## config.mk

```make
export PLATFORM = ihp-sg13g2
export DESIGN_NAME = uart_rx_flat
export DESIGN_NICKNAME = d
export VERILOG_FILES = /design/src/rtl/uart_pkg.sv /design/src/rtl/uart_rx_if.sv /design/src/rtl/uart_rx_sampler.sv /design/src/rtl/uart_rx.sv /design/src/flat_wrapper.sv
export SDC_FILE = /design/constraint.sdc
export NUM_CORES = 1
export LEC_CHECK = 0
export ABC_CLOCK_PERIOD_IN_PS = 1600
export CAP_MARGIN = 20
export CORE_UTILIZATION = 45
export DETAILED_ROUTE_END_ITERATION = 7
export DONT_BUFFER_PORTS = 1
export PLACE_DENSITY = 0.71
export SLEW_MARGIN = 5
export SYNTH_ARGS = -nofsm -noshare
export SYNTH_HDL_FRONTEND = slang
export SYNTH_SLANG_ARGS = --single-unit
```

## constraint.sdc

```tcl
create_clock -name CLK -period 1.6 [get_ports CLK]
set_clock_uncertainty 0.1 [all_clocks]
set_input_delay 0.16 -clock CLK [delete_from_list [all_inputs] [get_ports CLK]]
set_output_delay 0.16 -clock CLK [all_outputs]
set_load 0.01 [all_outputs]
```

## src/rtl/uart_pkg.sv

```systemverilog
// Shared UART definitions: receiver state encoding, legal oversampling ratios
// and the parity/majority helpers used by both the RX and TX paths.
package uart_pkg;

    typedef enum logic [2:0] {
        IDLE   = 3'd0,
        START  = 3'd1,
        DATA   = 3'd2,
        PARITY = 3'd3,
        STOP   = 3'd4
    } rx_state_t;

    localparam int PRESC_8   = 8;
    localparam int PRESC_16  = 16;
    localparam int PRESC_32  = 32;

    // Zero-extension does not change XOR parity, so one wide helper serves any data width.
    localparam int PAR_MAX_W = 32;

    function automatic logic par_calc(input logic [PAR_MAX_W-1:0] data, input logic typ);
        return (^data) ^ typ;
    endfunction

    function automatic logic maj3(input logic [2:0] s);
        return (s[0] & s[1]) | (s[0] & s[2]) | (s[1] & s[2]);
    endfunction

endpackage

```

## src/rtl/uart_rx_if.sv

```systemverilog
// Parallel-side and line-side signals of the UART receiver; the driver of the
// serial line and configuration uses master, the receiver uses slave.
interface uart_rx_if #(
    parameter int DATA_WIDTH = 8,
    parameter int PRESCALE_W = 6
);
    logic                  RX_IN;
    logic [PRESCALE_W-1:0] Prescale;
    logic                  PAR_EN;
    logic                  PAR_TYP;
    logic [DATA_WIDTH-1:0] P_DATA;
    logic                  data_valid;
    logic                  par_err;
    logic                  stp_err;

    modport master (
        output RX_IN, Prescale, PAR_EN, PAR_TYP,
        input  P_DATA, data_valid, par_err, stp_err
    );

    modport slave (
        input  RX_IN, Prescale, PAR_EN, PAR_TYP,
        output P_DATA, data_valid, par_err, stp_err
    );
endinterface

```

## src/rtl/uart_rx_sampler.sv

```systemverilog
// Mid-bit 3-sample majority voter: captures the line around the bit centre and
// flags the resolve point two edges after the last sample.
module uart_rx_sampler
    import uart_pkg::*;
#(
    parameter int PRESCALE_W = 6
) (
    input  logic                  clk,
    input  logic                  rst_n,
    input  logic                  rx_in,
    input  logic [PRESCALE_W-1:0] edge_cnt,
    input  logic [PRESCALE_W-1:0] prescale,
    output logic                  sampled_bit,
    output logic                  sample_done
);
    logic [PRESCALE_W-1:0] half_s;
    logic [2:0]            samp_r;

    assign half_s = prescale >> 1'b1;

    // Capture the line on the three edges straddling mid-bit.
    always_ff @(posedge clk or negedge rst_n) begin
        if (!rst_n) begin
            samp_r <= 3'b111;
        end else if (edge_cnt == half_s - PRESCALE_W'(1)) begin
            samp_r[0] <= rx_in;
        end else if (edge_cnt == half_s) begin
            samp_r[1] <= rx_in;
        end else if (edge_cnt == half_s + PRESCALE_W'(1)) begin
            samp_r[2] <= rx_in;
        end else begin
            samp_r <= samp_r;
        end
    end

    assign sampled_bit = maj3(samp_r);
    assign sample_done = (edge_cnt == half_s + PRESCALE_W'(2));

endmodule

```

## src/rtl/uart_rx.sv

```systemverilog
// UART receiver: start detection, per-bit majority sampling, LSB-first
// deserialization and parity/stop checking on a Prescale-oversampled clock.
module uart_rx
    import uart_pkg::*;
#(
    parameter int DATA_WIDTH = 8,
    parameter int PRESCALE_W = 6
) (
    input logic      CLK,
    input logic      RST,
    uart_rx_if.slave bus
);
    localparam int BIT_CNT_W = (DATA_WIDTH > 1) ? $clog2(DATA_WIDTH) : 1;
    localparam logic [BIT_CNT_W-1:0] LAST_BIT = BIT_CNT_W'(DATA_WIDTH - 1);

    rx_state_t             state_r;
    logic [PRESCALE_W-1:0] edge_cnt_r;
    logic [PRESCALE_W-1:0] presc_r;
    logic [BIT_CNT_W-1:0]  bit_cnt_r;
    logic [DATA_WIDTH-1:0] data_r;
    logic [DATA_WIDTH-1:0] p_data_r;
    logic                  par_en_r;
    logic                  par_typ_r;
    logic                  par_fail_r;
    logic                  data_valid_r;
    logic                  par_err_r;
    logic                  stp_err_r;
    logic                  sampled_bit_s;
    logic                  sample_done_s;
    logic                  bit_end_s;
    logic                  exp_par_s;

    assign bit_end_s = (edge_cnt_r == presc_r - PRESCALE_W'(1));
    assign exp_par_s = par_calc(PAR_MAX_W'(data_r), par_typ_r);

    uart_rx_sampler #(
        .PRESCALE_W (PRESCALE_W)
    ) u_sampler (
        .clk         (CLK),
        .rst_n       (RST),
        .rx_in       (bus.RX_IN),
        .edge_cnt    (edge_cnt_r),
        .prescale    (presc_r),
        .sampled_bit (sampled_bit_s),
        .sample_done (sample_done_s)
    );

    // Frame FSM with edge/bit counters, deserializer and registered result pulses.
    always_ff @(posedge CLK or negedge RST) begin
        if (!RST) begin
            state_r      <= IDLE;
            edge_cnt_r   <= '0;
            bit_cnt_r    <= '0;
            presc_r      <= PRESCALE_W'(PRESC_8);
            par_en_r     <= 1'b0;
            par_typ_r    <= 1'b0;
            par_fail_r   <= 1'b0;
            data_r       <= '0;
            p_data_r     <= '0;
            data_valid_r <= 1'b0;
            par_err_r    <= 1'b0;
            stp_err_r    <= 1'b0;
        end else begin
            data_valid_r <= 1'b0;
            par_err_r    <= 1'b0;
            stp_err_r    <= 1'b0;

            if (state_r != IDLE) begin
                edge_cnt_r <= bit_end_s ? '0 : edge_cnt_r + PRESCALE_W'(1);
            end else begin
                edge_cnt_r <= '0;
            end

            case (state_r)
                IDLE: begin
                    if (!bus.RX_IN) begin
                        state_r    <= START;
                        presc_r    <= bus.Prescale;
                        par_en_r   <= bus.PAR_EN;
                        par_typ_r  <= bus.PAR_TYP;
                        par_fail_r <= 1'b0;
                    end else begin
                        state_r <= IDLE;
                    end
                end
                START: begin
                    // A start bit that resolves high was line noise: drop it silently.
                    if (sample_done_s && sampled_bit_s) begin
                        state_r    <= IDLE;
                        edge_cnt_r <= '0;
                    end else if (bit_end_s) begin
                        state_r   <= DATA;
                        bit_cnt_r <= '0;
                    end else begin
                        state_r <= START;
                    end
                end
                DATA: begin
                    if (sample_done_s) begin
                        data_r[bit_cnt_r] <= sampled_bit_s;
                    end
                    if (bit_end_s) begin
                        if (bit_cnt_r == LAST_BIT) begin
                            bit_cnt_r <= '0;
                            state_r   <= par_en_r ? PARITY : STOP;
                        end else begin
                            bit_cnt_r <= bit_cnt_r + BIT_CNT_W'(1);
                        end
                    end
                end
                PARITY: begin
                    if (sample_done_s) begin
                        par_fail_r <= (sampled_bit_s != exp_par_s);
                    end
                    if (bit_end_s) begin
                        state_r <= STOP;
                    end
                end
                STOP: begin
                    if (sample_done_s) begin
                        stp_err_r <= ~sampled_bit_s;
                        par_err_r <= par_fail_r;
                        if (sampled_bit_s && !par_fail_r) begin
                            p_data_r     <= data_r;
                            data_valid_r <= 1'b1;
                        end
                    end
                    // A low line on the last stop edge is the next start bit.
                    if (bit_end_s) begin
                        if (!bus.RX_IN) begin
                            state_r    <= START;
                            presc_r    <= bus.Prescale;
                            par_en_r   <= bus.PAR_EN;
                            par_typ_r  <= bus.PAR_TYP;
                            par_fail_r <= 1'b0;
                        end else begin
                            state_r <= IDLE;
                        end
                    end
                end
                default: begin
                    state_r    <= IDLE;
                    edge_cnt_r <= '0;
                end
            endcase
        end
    end

    assign bus.P_DATA     = p_data_r;
    assign bus.data_valid = data_valid_r;
    assign bus.par_err    = par_err_r;
    assign bus.stp_err    = stp_err_r;

endmodule

```

## src/flat_wrapper.sv

```systemverilog
// flat-port wrapper written by rule: the top's interface ports become plain ports
module uart_rx_flat import uart_pkg::*;
#(
    parameter int DATA_WIDTH = 8,
    parameter int PRESCALE_W = 6
)
  (CLK, RST, bus_RX_IN, bus_Prescale, bus_PAR_EN, bus_PAR_TYP, bus_P_DATA, bus_data_valid, bus_par_err, bus_stp_err);
  uart_rx_if #(.DATA_WIDTH(DATA_WIDTH), .PRESCALE_W(PRESCALE_W)) bus_i ();
  input logic CLK;
  input logic RST;
  input wire logic [$bits(bus_i.RX_IN)-1:0] bus_RX_IN;
  input wire logic [$bits(bus_i.Prescale)-1:0] bus_Prescale;
  input wire logic [$bits(bus_i.PAR_EN)-1:0] bus_PAR_EN;
  input wire logic [$bits(bus_i.PAR_TYP)-1:0] bus_PAR_TYP;
  output wire logic [$bits(bus_i.P_DATA)-1:0] bus_P_DATA;
  output wire logic [$bits(bus_i.data_valid)-1:0] bus_data_valid;
  output wire logic [$bits(bus_i.par_err)-1:0] bus_par_err;
  output wire logic [$bits(bus_i.stp_err)-1:0] bus_stp_err;
  assign bus_i.RX_IN = bus_RX_IN;
  assign bus_i.Prescale = bus_Prescale;
  assign bus_i.PAR_EN = bus_PAR_EN;
  assign bus_i.PAR_TYP = bus_PAR_TYP;
  assign bus_P_DATA = bus_i.P_DATA;
  assign bus_data_valid = bus_i.data_valid;
  assign bus_par_err = bus_i.par_err;
  assign bus_stp_err = bus_i.stp_err;
  uart_rx #(.DATA_WIDTH(DATA_WIDTH), .PRESCALE_W(PRESCALE_W)) u_core (.CLK(CLK), .RST(RST), .bus(bus_i));
endmodule
```

### After elaboration in Yosys (flattened, before gate mapping)

Index checks and enable logic that the tools add are counted.

* flip-flop bits (word level): 43
* input port bits: 11
* output and inout bits: 11
* word-level logic and storage cells: 110

* $add $sub $neg: 6
* order comparisons: 2
* equal/unequal tests: 18
* mux-type cells: 41
* bitwise logic cells: 9
* reductions and logical operators: 19

Operator list (count)
* 32-bit parity: 1
* 3-bit two-way mux: 10
* 6-bit two-way mux: 5
* 6-bit equality test: 4
* 6-bit one-hot mux with 2 select lines: 2
* 1-bit two-way mux: 16
* 3-bit one-hot mux with 5 select lines: 1
* 2-bit by 1-bit inequality test with 1-bit output, second input constant: 6
* 3-bit AND reduction: 3
* 8-bit bitwise mux: 1
* 4-bit AND reduction: 2
* 5-bit by 1-bit adder with 6-bit output, second input constant: 1
* 5-bit by 2-bit adder with 6-bit output, second input constant: 1
* 6-bit by 1-bit adder with 6-bit output, second input constant: 1
* 3-bit by 2-bit equality test with 1-bit output, second input constant: 2
* 3-bit equality test, second input constant: 2
* 6-bit by 5-bit equality test with 1-bit output: 1
* 3-bit one-hot mux with 2 select lines: 1
* 2-bit AND reduction: 3
* 3-bit nonzero test: 2
* 5-bit by 1-bit subtractor with 6-bit output, second input constant: 1
* 6-bit by 1-bit subtractor with 6-bit output, second input constant: 1
* 3-bit by 4-bit < comparator with 1-bit output, second input constant: 1
* 1-bit one-hot mux with 2 select lines: 2
* 17 further kinds: 25

### Depth between registers and ports, before layout

Gate-level depths: netlist of the first run.

* word-level depth: 7
* mapped depth: 10

### Hierarchy

Synthesis of the first run repeated with hierarchy kept, for this count alone.

* cell total of the unflattened synthesis: 263
* area, all modules: 4481.4 µm²

Modules (own cells, without submodules)
* uart_rx: times used 1, cells an instance 194, area an instance 3634.2 µm², seq. area each 1959.6 µm²
* uart_rx_sampler: times used 1, cells an instance 69, area an instance 847.2 µm², seq. area each 147.0 µm²

### Least setup slack after synthesis of the first run

No wires, ideal clock.

* path kind: register to register
* start point: reg u_core.presc_r[2]
* end point: reg u_core.data_r[0]
* library setup time: 122 ps
* arrival time: 1277 ps
* setup slack: 100 ps
* cell stages (with the launch flop): 10
* cell sequence: dfrbpq_1 -> nor2b_2 -> nand3_1 -> xor2_1 -> and4_1 -> buf_8 -> nand3_1 -> buf_4 -> nor4_2 -> mux2_1

* word-level cells in the longest chain between the ends: 3

RTL lines
* start: declaration: RTL line uart_rx.sv:18 `logic [PRESCALE_W-1:0] presc_r;`
* start signal: assignment: RTL line uart_rx.sv:54 `presc_r <= PRESCALE_W'(PRESC_8);`
* start signal: assignment: RTL line uart_rx.sv:78 `presc_r <= bus.Prescale;`
* start signal: assignment: RTL line uart_rx.sv:132 `presc_r <= bus.Prescale;`
* 5-bit by 2-bit adder with 6-bit output: RTL line uart_rx_sampler.sv:37 `assign sample_done = (edge_cnt == half_s + PRESCALE_W'(2));`
* 6-bit equality test: RTL line uart_rx_sampler.sv:37
* 2-bit AND reduction (no line)
* end signal: indexed assignment: RTL line uart_rx.sv:100 `data_r[bit_cnt_r] <= sampled_bit_s;`
* end: declaration: RTL line uart_rx.sv:20 `logic [DATA_WIDTH-1:0] data_r;`

No other way between the ends.
A chain may end at the register's enable or synchronous reset.

### Worst setup path in the final report of the first run

* start point: reg u_core.presc_r[2]
* end point: reg u_core.presc_r[2]

* word-level cells in the longest chain between the ends: 4

RTL lines
* 6-bit by 1-bit subtractor with 6-bit output: RTL line uart_rx.sv:33 `assign bit_end_s = (edge_cnt_r == presc_r - PRESCALE_W'(1));`
* 6-bit equality test: RTL line uart_rx.sv:33
* 2-bit by 1-bit inequality test with 1-bit output (no line)
* 2-bit AND reduction (no line)

Several ways; a longest one is shown, not always the timed one. The select of a mux whose other input is x is not followed.

==> results of run 1 <==
-- power breakdown --
part	total [mW]	switching [mW]	internal, mW
Combinational	1.52	0.808	0.712
Clock	0.470	0.254	0.216
Sequential	2.00	0.203	1.80
Total	3.99	1.26	2.73
-- registers in the layout (all words and copies together) (netlist names) --
name / flops
u_core.bit_cnt_r: 3
u_core.data_r: 8
u_core.bus.P_DATA: 8
u_core.bus.data_valid: 1
u_core.par_en_r: 1
u_core.edge_cnt_r: 6
u_core.u_sampler.samp_r: 3
u_core.bus.stp_err: 1
u_core.par_fail_r: 1
u_core.state_r: 3
u_core.presc_r: 6
u_core.par_typ_r: 1
u_core.bus.par_err: 1
-- worst paths after layout --
kind / start / end / cells after the start
max in group asynchronous: RST / u_core.bus.P_DATA[6] / 2
worst max register to register: u_core.presc_r[2] / u_core.presc_r[2] / 8
worst max-delay path: u_core.presc_r[2] / u_core.presc_r[2] / 8
min in group asynchronous: RST / u_core.presc_r[5] / 2
worst min-delay path: bus_RX_IN / u_core.state_r[0] / 4
worst min register to register: u_core.par_fail_r / u_core.bus.par_err / 1
-- final cells by class --
type	instances	area, µm²
clock buffer	9	131
clock inverter	5	27.2
fill	561	4780
inverter	10	54.4
multi-input combinational	192	2290
sequential	43	2120
timing repair buffer	49	561
-- synth_stat cells, types with 3 or more instances --
library cell  instances  area (µm²)
dfrbpq_1             43        2110
mux2_1               25         454
o21ai_1              18         163
xnor2_1              18         261
nand2_1              15         109
nor2_1               15         109
a21oi_1              14         127
nor3_1               12         109
inv_1                10        54.4
xor2_1               10         145
nand3_1               8        72.6
nor2b_1               8        72.6
nor4_2                7         152
buf_8                 6         142
nand2b_1              6        54.4
buf_1                 5        36.3
nand4_1               5        54.4
a22oi_1               4        43.4
and2_1                4        36.3
buf_4                 4        58.1
a21o_1                3        38.1
and3_1                3        38.1
nand3b_1              3        38.1
nor4_1                3        32.7
-- critical path: cells and delay by family (launching register included) --
kind                   cells  cell delay [ps]
AND/OR/NAND/NOR            2              270
buffers and inverters      2              220
AO/OA/AOI/OAI              3              480
multiplexers               1              160
flip-flops                 1              210
-- stage by stage --
stage | std cells | setup WS [ps] | hold slack, ps
global route | 308 | -62.9 | 94.8
finish | 308 | 47.0 | 94.3
detailed placement | 275 | -20.1 | 144
global placement | 275 | 39.6 | 135
CTS | 298 | 23.7 | -72.6
floorplan | 261 | 100 | 132
-- routing by layer --
layer	track usage [%]	vias up	share of wire, %
Metal1	-	1036	-
Metal2	15.9	912	53
Metal3	9.95	35	45
Metal4	0	0	1.8
Metal5	0	-	0
-- repair_timing --
item,in CTS,in global routing
resized for setup,3,13
hold buffers,9,2
setup buffers,0,8
pin swaps,0,6
hold endpoints to repair,54,43
endpoints found under the setup margin,14,36
-- cell families after synthesis --
family	Yosys count	synth area share (%)
xor gates and xnor gates	28	8.72
AOI/OAI and AO/OA	42	8.91
buffers and inverters	26	6.42
and+or+nand+nor	97	21.0
muxes	25	9.73
DFF	43	45.2
==> reports/metrics.cfg, run 1 <==
[setup_path]
worstSetupPathType=register to register
r2r_slack_ps=50
cp.required_ps=1620
slowest_delay_ps=210
crit_fanout=8
end_kind=register
crit_arrival_ps=1570
path_cells=buf_4 > nand2b_1 > nor4_1 > a22oi_1 > a21o_2 > a21oi_2 > buf_8 > mux2_1
startpoint_type=register
cp_slowest_cell=dfrbpq_2

[placed_design]
place_area_um2=4690
io_buffers=0
post-dp-hpwl_mm=5.69
globalplace.congestion=0.469

[layout]
diodes=0
layout-drive-gt1-share_pct=14.0
final_cell_mix=dfrbpq_1 (38), buf_1 (29), mux2_1 (25)
synthToLayoutAreaGrowth_pct=11.1
fin_area_um2=5180
fin_nets=316
final_common_cell=dfrbpq_1
fin_util_pct=52.0

[pwr]
p_per_area_nw_per_um2=772
max-vdd-ir-drop_v=0.00544
leakagePower_nw=327
power_mw=3.99

[floorplan]
dieArea_um2=18700
die_w_um=137
die_y_um=137
coreArea_um2=9950
start_util_pct=46.8
num_rows=26
tap_cells=0
io_pins=22

[sta]
drv_fanout=1
rsz0062_at_grt=true
period_share_pct=97.1
slew_violations=0
hold_violations=0
setup_viol=0
fmax_ghz=0.644
fin_tns_setup_ps=0
tightest_slew_ps=367
final.min_clock_period_ps=1550
slew_headroom_pct=85.4

[routing]
metal4WireLength_um=140
drc=0
first_pass_iters=4
num_vias=1983
drt-wirelength-per-cell_um=25.8
antenna_left=0
metal2_length_mm=4.23
viasPerCell=6.44
wirelength_mm=7.94
drt_iter0_markers=125
metal3_length_mm=3.57

[global_routing]
gr-total-overflow=0
grt_pass1_vias=1993
grt_max_degree=44
grt_use_total_pct=6.30
antenna_found_initial=0
grt_pass1_wl_mm=12.8

[run_status]
violations=fanout limit
outcome=complete, but fails checks

[synth]
ys_seq_area_share_pct=45.2
synth_nets=272
synthesis.area_um2=4660
synth_top_flop_cell=dfrbpq_1
yosys_warnings=1
yosysUniqueCellTypes=33
ys_ff_latch=43
syn-instance-count=261
avgSynthCellArea_um2=17.9

[min_path]
hold_class=input pin to register

[cts]
cts_max_level=3
cts_tree=done
cts_root_buf=buf_4
worstSkewPairLatency_ps=240
cts_buffers=9
clk_pin_slew_ps=50
cts.sinks=43
clockBufferDepth=2

[run]
maxCapViolations=0

Power figures use the tool's default switching activity.
==> run 2: changes to the inputs <==
--- a/config.mk
+++ b/config.mk
@@ -7,10 +7,10 @@
 export LEC_CHECK = 0
 export ABC_CLOCK_PERIOD_IN_PS = 1600
 export CAP_MARGIN = 20
-export CORE_UTILIZATION = 45
+export CORE_UTILIZATION = 47
 export DETAILED_ROUTE_END_ITERATION = 7
 export DONT_BUFFER_PORTS = 1
-export PLACE_DENSITY = 0.71
+export PLACE_DENSITY = 0.73
 export SLEW_MARGIN = 5
 export SYNTH_ARGS = -nofsm -noshare
 export SYNTH_HDL_FRONTEND = slang
==> constraint.sdc (replaced) <==
create_clock -name CLK -period 1.6 [get_ports CLK]
set_clock_uncertainty 0.1 [all_clocks]
set_input_delay 0.16 -clock CLK [delete_from_list [all_inputs] [get_ports CLK]]
set_output_delay 0.16 -clock CLK [all_outputs]
set_load 0.005 [all_outputs]
==> run 2 against run 1 <==
Compared with the run above:
- the run now ends clean
- hold slack better by 14 ps
- via count is 2.1% lower
- critical path depth is the same
- cell count rose by 0.97%
- power shrank 1.2%
- fmax is 1.0% lower
- sequential cell count did not move
- first-iteration DRC count is 12% higher
- wire length fell by 1.3%
- die area decreased by 3.2%
- critical path type unchanged
- critical endpoint is now u_core.data_r[4]
- largest cell class unchanged
- largest power group unchanged
==> reports/metrics.cfg, run 2 (synthesis gave the netlist of run 1 again) <==
[pwr]
comb_power_share_pct=37.6
leakagePower_nw=290
p_int_mw=2.72
max-vdd-ir-drop_v=0.00767
clkPwrFrac_pct=11.9
p_sw_share_pct=31.0
p_per_area_nw_per_um2=763
switching_power_mw=1.22
pwr-share-seq_pct=50.5

[min_path]
hold_class=input pin to register

[global_routing]
grt_use_total_pct=5.96
grt_pass1_wl_mm=12.0
gr-total-overflow=0
antenna_found_initial=0
grt_pass1_vias=2011
grt_max_degree=44

[cts]
cts_root_buf=buf_4
worstSkewPairLatency_ps=240
cts_buffers=9
cts.sinks=43
cts_max_level=3
cts_tree=done
clockBufferDepth=2
clk_pin_slew_ps=50

[floorplan]
start_util_pct=49.9
tap_cells=0
coreArea_um2=9340
dieArea_um2=18100
io_pins=22
die_y_um=135
die_w_um=135
num_rows=25

[sta]
drv_fanout=0
setup_viol=0
rsz0062_at_grt=true
tightest_slew_ps=333
hold_violations=0
period_share_pct=98.1
fmax_ghz=0.637
postLayoutSetupSlackWorst_ps=30.5
timing.hold.ws_ps=109
fin_tns_setup_ps=0
slew_violations=0
slew_headroom_pct=86.7
final.min_clock_period_ps=1570

[layout]
final_cell_mix=dfrbpq_1 (38), buf_1 (33), mux2_1 (25)
layout-drive-gt1-share_pct=12.9
fin_nets=319
num-fill-cells=501
final_common_cell=dfrbpq_1
synthToLayoutAreaGrowth_pct=11.0
fin_util_pct=55.4
diodes=0

[routing]
drc=0
antenna_left=0
first_pass_iters=4
drt_iter0_markers=140
wirelength_mm=7.83
viasPerCell=6.24
num_vias=1942
drt-wirelength-per-cell_um=25.2

[placed_design]
io_buffers=0
post-dp-hpwl_mm=5.65
place_ws_ps=5.56
globalplace.congestion=0.469

[setup_path]
path_cells=nor2b_2 > a21oi_1 > nor4_2 > and4_2 > nand3_1 > buf_4 > nor4_2 > mux2_1
startpoint_type=register
worstSetupPathType=register to register
cp_slowest_cell=and4_2
cp.required_ps=1620
end_kind=register
slowest_delay_ps=250
crit_arrival_ps=1590
crit_family=simple AND/OR/NAND/NOR gates
crit_fanout=8
crit_buf_inv=1
r2r_slack_ps=30
cpMostUsedCell=nor4_2

[run]
maxCapViolations=0

[run_status]
outcome=finished clean

## run 2: changes by cell type in the layout (fill, tap and decap cells not counted)
cell,before,now
buf_2,3,2
a21o_2,1,0
nor2b_2,3,4
a21oi_2,3,1
nor2b_1,7,6
buf_8,3,4
a21oi_1,12,14
nand2b_1,6,5
buf_16,1,0
buf_1,29,33
buf_4,12,11
nand2b_2,0,1
dlygate4sd3_1,10,11
a21o_1,2,3
## run 2: area by class of cell
cell class | count | area (µm²) | share of cell area [%]
multi-input cells | 192 | 2280 | 44.2
flip-flops and latches | 43 | 2120 | 40.9
repair buffers | 52 | 561 | 10.8
clock buffers | 9 | 131 | 2.53
inverters | 10 | 54.4 | 1.05
clock inverters | 5 | 27.2 | 0.526
## run 2: layer usage
metal / GRT usage [%] / vias up / wire length, µm / part of all wire [%]
Metal4: 0 / 0 / 37 / 0.47
Metal3: 10.1 / 11 / 3750 / 48
Metal5: 0 / - / 0 / 0
Metal1: - / 1038 / - / -
Metal2: 14.2 / 893 / 4050 / 52
## run 2: what timing repair did
item	4_1_cts	5_1_grt
hold buffers	10	1
hold endpoints to repair	52	2
pin swaps	0	7
setup endpoints to repair	4	35
setup buffers	0	2
gates resized for setup	1	16
## run 2: worst reg2reg max path: stages (launching register included)
cell and delay [ps]:
dfrbpq_2 210, nor2b_2 140, a21oi_1 120, nor4_2 120
and4_2 250, nand3_1 100, buf_4 130, nor4_2 110
mux2_1 180
## run 2: final timing paths
check	cells after the start	endpoint	from
worst min-delay path	4	u_core.state_r[0]	bus_RX_IN
worst max register to register	8	u_core.data_r[4]	u_core.presc_r[2]
min in group asynchronous	2	u_core.u_sampler.samp_r[1]	RST
worst max-delay path	8	u_core.data_r[4]	u_core.presc_r[2]
max in group asynchronous	5	u_core.bus.P_DATA[0]	RST
worst min register to register	1	u_core.bus.par_err	u_core.par_fail_r
## run 2: per-stage QoR
| step | total power, mW | area [µm²] | std cells |
|---|---|---|---|
| after detailed placement | 3.36 | 4690 | 277 |
| after global placement | 3.33 | 4690 | 277 |
| final | 3.95 | 5170 | 311 |
| after global routing | 4.16 | 5170 | 311 |
| after CTS | 3.86 | 5020 | 301 |
| after floorplan | 3.12 | 4660 | 261 |
## run 2: power by group through the flow
| stage | logic [mW] | registers [mW] | clock network [mW] |
|---|---|---|---|
| after floorplan | 1.21 | 1.91 | 0 |
| after global placement | 1.34 | 1.99 | 0 |
| after detailed placement | 1.37 | 1.99 | 0 |
| after CTS | 1.40 | 1.98 | 0.475 |
| after global routing | 1.62 | 2.02 | 0.516 |
| final | 1.48 | 1.99 | 0.469 |
==> run 3: changes to the inputs <==
==> constraint.sdc (replaced) <==
create_clock -name CLK -period 1.6 [get_ports CLK]
set_clock_uncertainty 0.1 [all_clocks]
set_input_delay 0.4 -clock CLK [delete_from_list [all_inputs] [get_ports CLK]]
set_output_delay 0.4 -clock CLK [all_outputs]
set_load 0.005 [all_outputs]
==> run 3 against run 2 <==
Compared with the run above:
- register-to-register slack is essentially flat
- worst setup slack gained 15 ps
- hold slack gained 30 ps
- core utilization shrank 2.5 points
- die area is the same
- combinational power shrank 3%
- sequential cell count is the same
- power shrank 1.4%
- fmax grew 0.93%
- cell count shrank 5.8%
- critical endpoint is now u_core.data_r[0]
- largest cell class unchanged
==> reports/metrics.cfg, run 3 (synthesis gave the netlist of run 1 again) <==
[run_status]
outcome=finished clean

[sta]
tightest_slew_ps=330
slew_violations=0
slew_headroom_pct=86.8
final.min_clock_period_ps=1550
period_share_pct=97.2
drv_fanout=0
timing.hold.ws_ps=138
setup_viol=0
hold_violations=0
fmax_ghz=0.643
rsz0062_at_grt=true

[routing]
viasPerCell=6.38
antenna_left=0
drt-wirelength-per-cell_um=25.2
drc=0
drt_iter0_markers=125
first_pass_iters=4
wirelength_mm=7.37
num_vias=1870

[cts]
cts_max_level=3
worstSkewPairLatency_ps=230
cts.sinks=43
cts_root_buf=buf_4
clockBufferDepth=2
clk_pin_slew_ps=50
cts-hold-fix-buffers=0
cts_buffers=9
cts_tree=done

[floorplan]
tap_cells=0
start_util_pct=49.9
die_y_um=135
dieArea_um2=18100
num_rows=25
coreArea_um2=9340
io_pins=22
die_w_um=135

[global_routing]
grt_max_degree=44
grt_pass1_wl_mm=11.8
grt_use_total_pct=5.89
gr-total-overflow=0
grt_pass1_vias=1978
antenna_found_initial=0

[placed_design]
dp_cells=277
globalplace.congestion=0.469
io_buffers=0
post-dp-hpwl_mm=5.65

[layout]
fin_nets=301
diodes=0
layout-drive-gt1-share_pct=13.7
final_cell_mix=dfrbpq_1 (38), buf_1 (26), mux2_1 (25)
final_common_cell=dfrbpq_1
num-fill-cells=518
regArea_um2=2120
multi_input_area_um2=2280
synthToLayoutAreaGrowth_pct=6.03
finalNonFillerCells=293

[pwr]
p_per_area_nw_per_um2=787
switching_power_mw=1.19
p_sw_share_pct=30.5
clkPwrFrac_pct=11.8
leakagePower_nw=300
max-vdd-ir-drop_v=0.00723
comb_power_share_pct=37.0
p_int_mw=2.70
pwr-share-seq_pct=51.2

[setup_path]
crit_arrival_ps=1570
cp.required_ps=1610
worstSetupPathType=register to register
end_kind=register
crit_fanout=8
startpoint_type=register

[min_path]
hold_class=input pin to register

[run]
maxCapViolations=0

run 3: power groups by stage:
stage | sequential (mW) | clock (mW) | combinational, mW
after detailed placement | 1.99 | 0 | 1.37
after global routing | 2.02 | 0.516 | 1.59
after floorplan | 1.91 | 0 | 1.21
final | 1.99 | 0.460 | 1.44
after CTS | 1.97 | 0.475 | 1.38
after global placement | 1.99 | 0 | 1.34
run 3: worst paths after layout:
path,slack [ps],cells past startpoint,from,end
max in group asynchronous,1190,0,RST,u_core.bus.P_DATA[6]
setup / recovery,50,8,u_core.presc_r[2],u_core.data_r[0]
min in group asynchronous,170,0,RST,u_core.edge_cnt_r[0]
setup reg to reg,50,8,u_core.presc_r[2],u_core.data_r[0]
hold reg to reg,200,1,u_core.par_fail_r,u_core.bus.par_err
hold / removal,140,1,bus_Prescale[3],u_core.presc_r[3]
run 3: worst max-delay path, stage by stage, from the launching register on:
cell,delay [ps]
dfrbpq_2,210
nor2b_2,130
a21oi_1,110
nor4_2,120
and4_2,250
nand3_1,100
buf_4,130
nor4_2,110
mux2_1,190
run 3: layer usage:
layer	GRT usage [%]	part of all wire, %	vias to the layer above	wire [µm]
Metal1	-	-	1003	-
Metal2	14.0	52	841	3810
Metal3	9.96	47	26	3460
Metal4	0	1.4	0	100
Metal5	0	0	-	0
run 3: final cells by class:
class	instances	area share [%]
Sequential cell	43	42.8
Clock buffer	9	2.64
Timing Repair Buffer	34	6.68
Clock inverter	5	0.551
Multi-Input combinational cell	192	46.2
Inverter	10	1.10
run 3: repair_timing:
action,4_1_cts,5_1_grt
setup buffers,0,2
hold endpoints to repair,0,0
pin swaps,0,7
gates resized for setup,1,16
setup endpoints to repair,4,35
run 3: stage by stage:
step                      total power, mW  cell area, µm²  util (%)  setup slack, ps  TNS [ps]
after floorplan                      3.12            4660         -              100         0
after CTS                            3.83            4850      51.9             2.26         0
after detailed placement             3.36            4690      50.2             5.56         0
after global placement               3.33            4690      50.2             59.0         0
final                                3.89            4940      52.9             45.0         0
after global routing                 4.12            4940      52.9            -35.2      -281
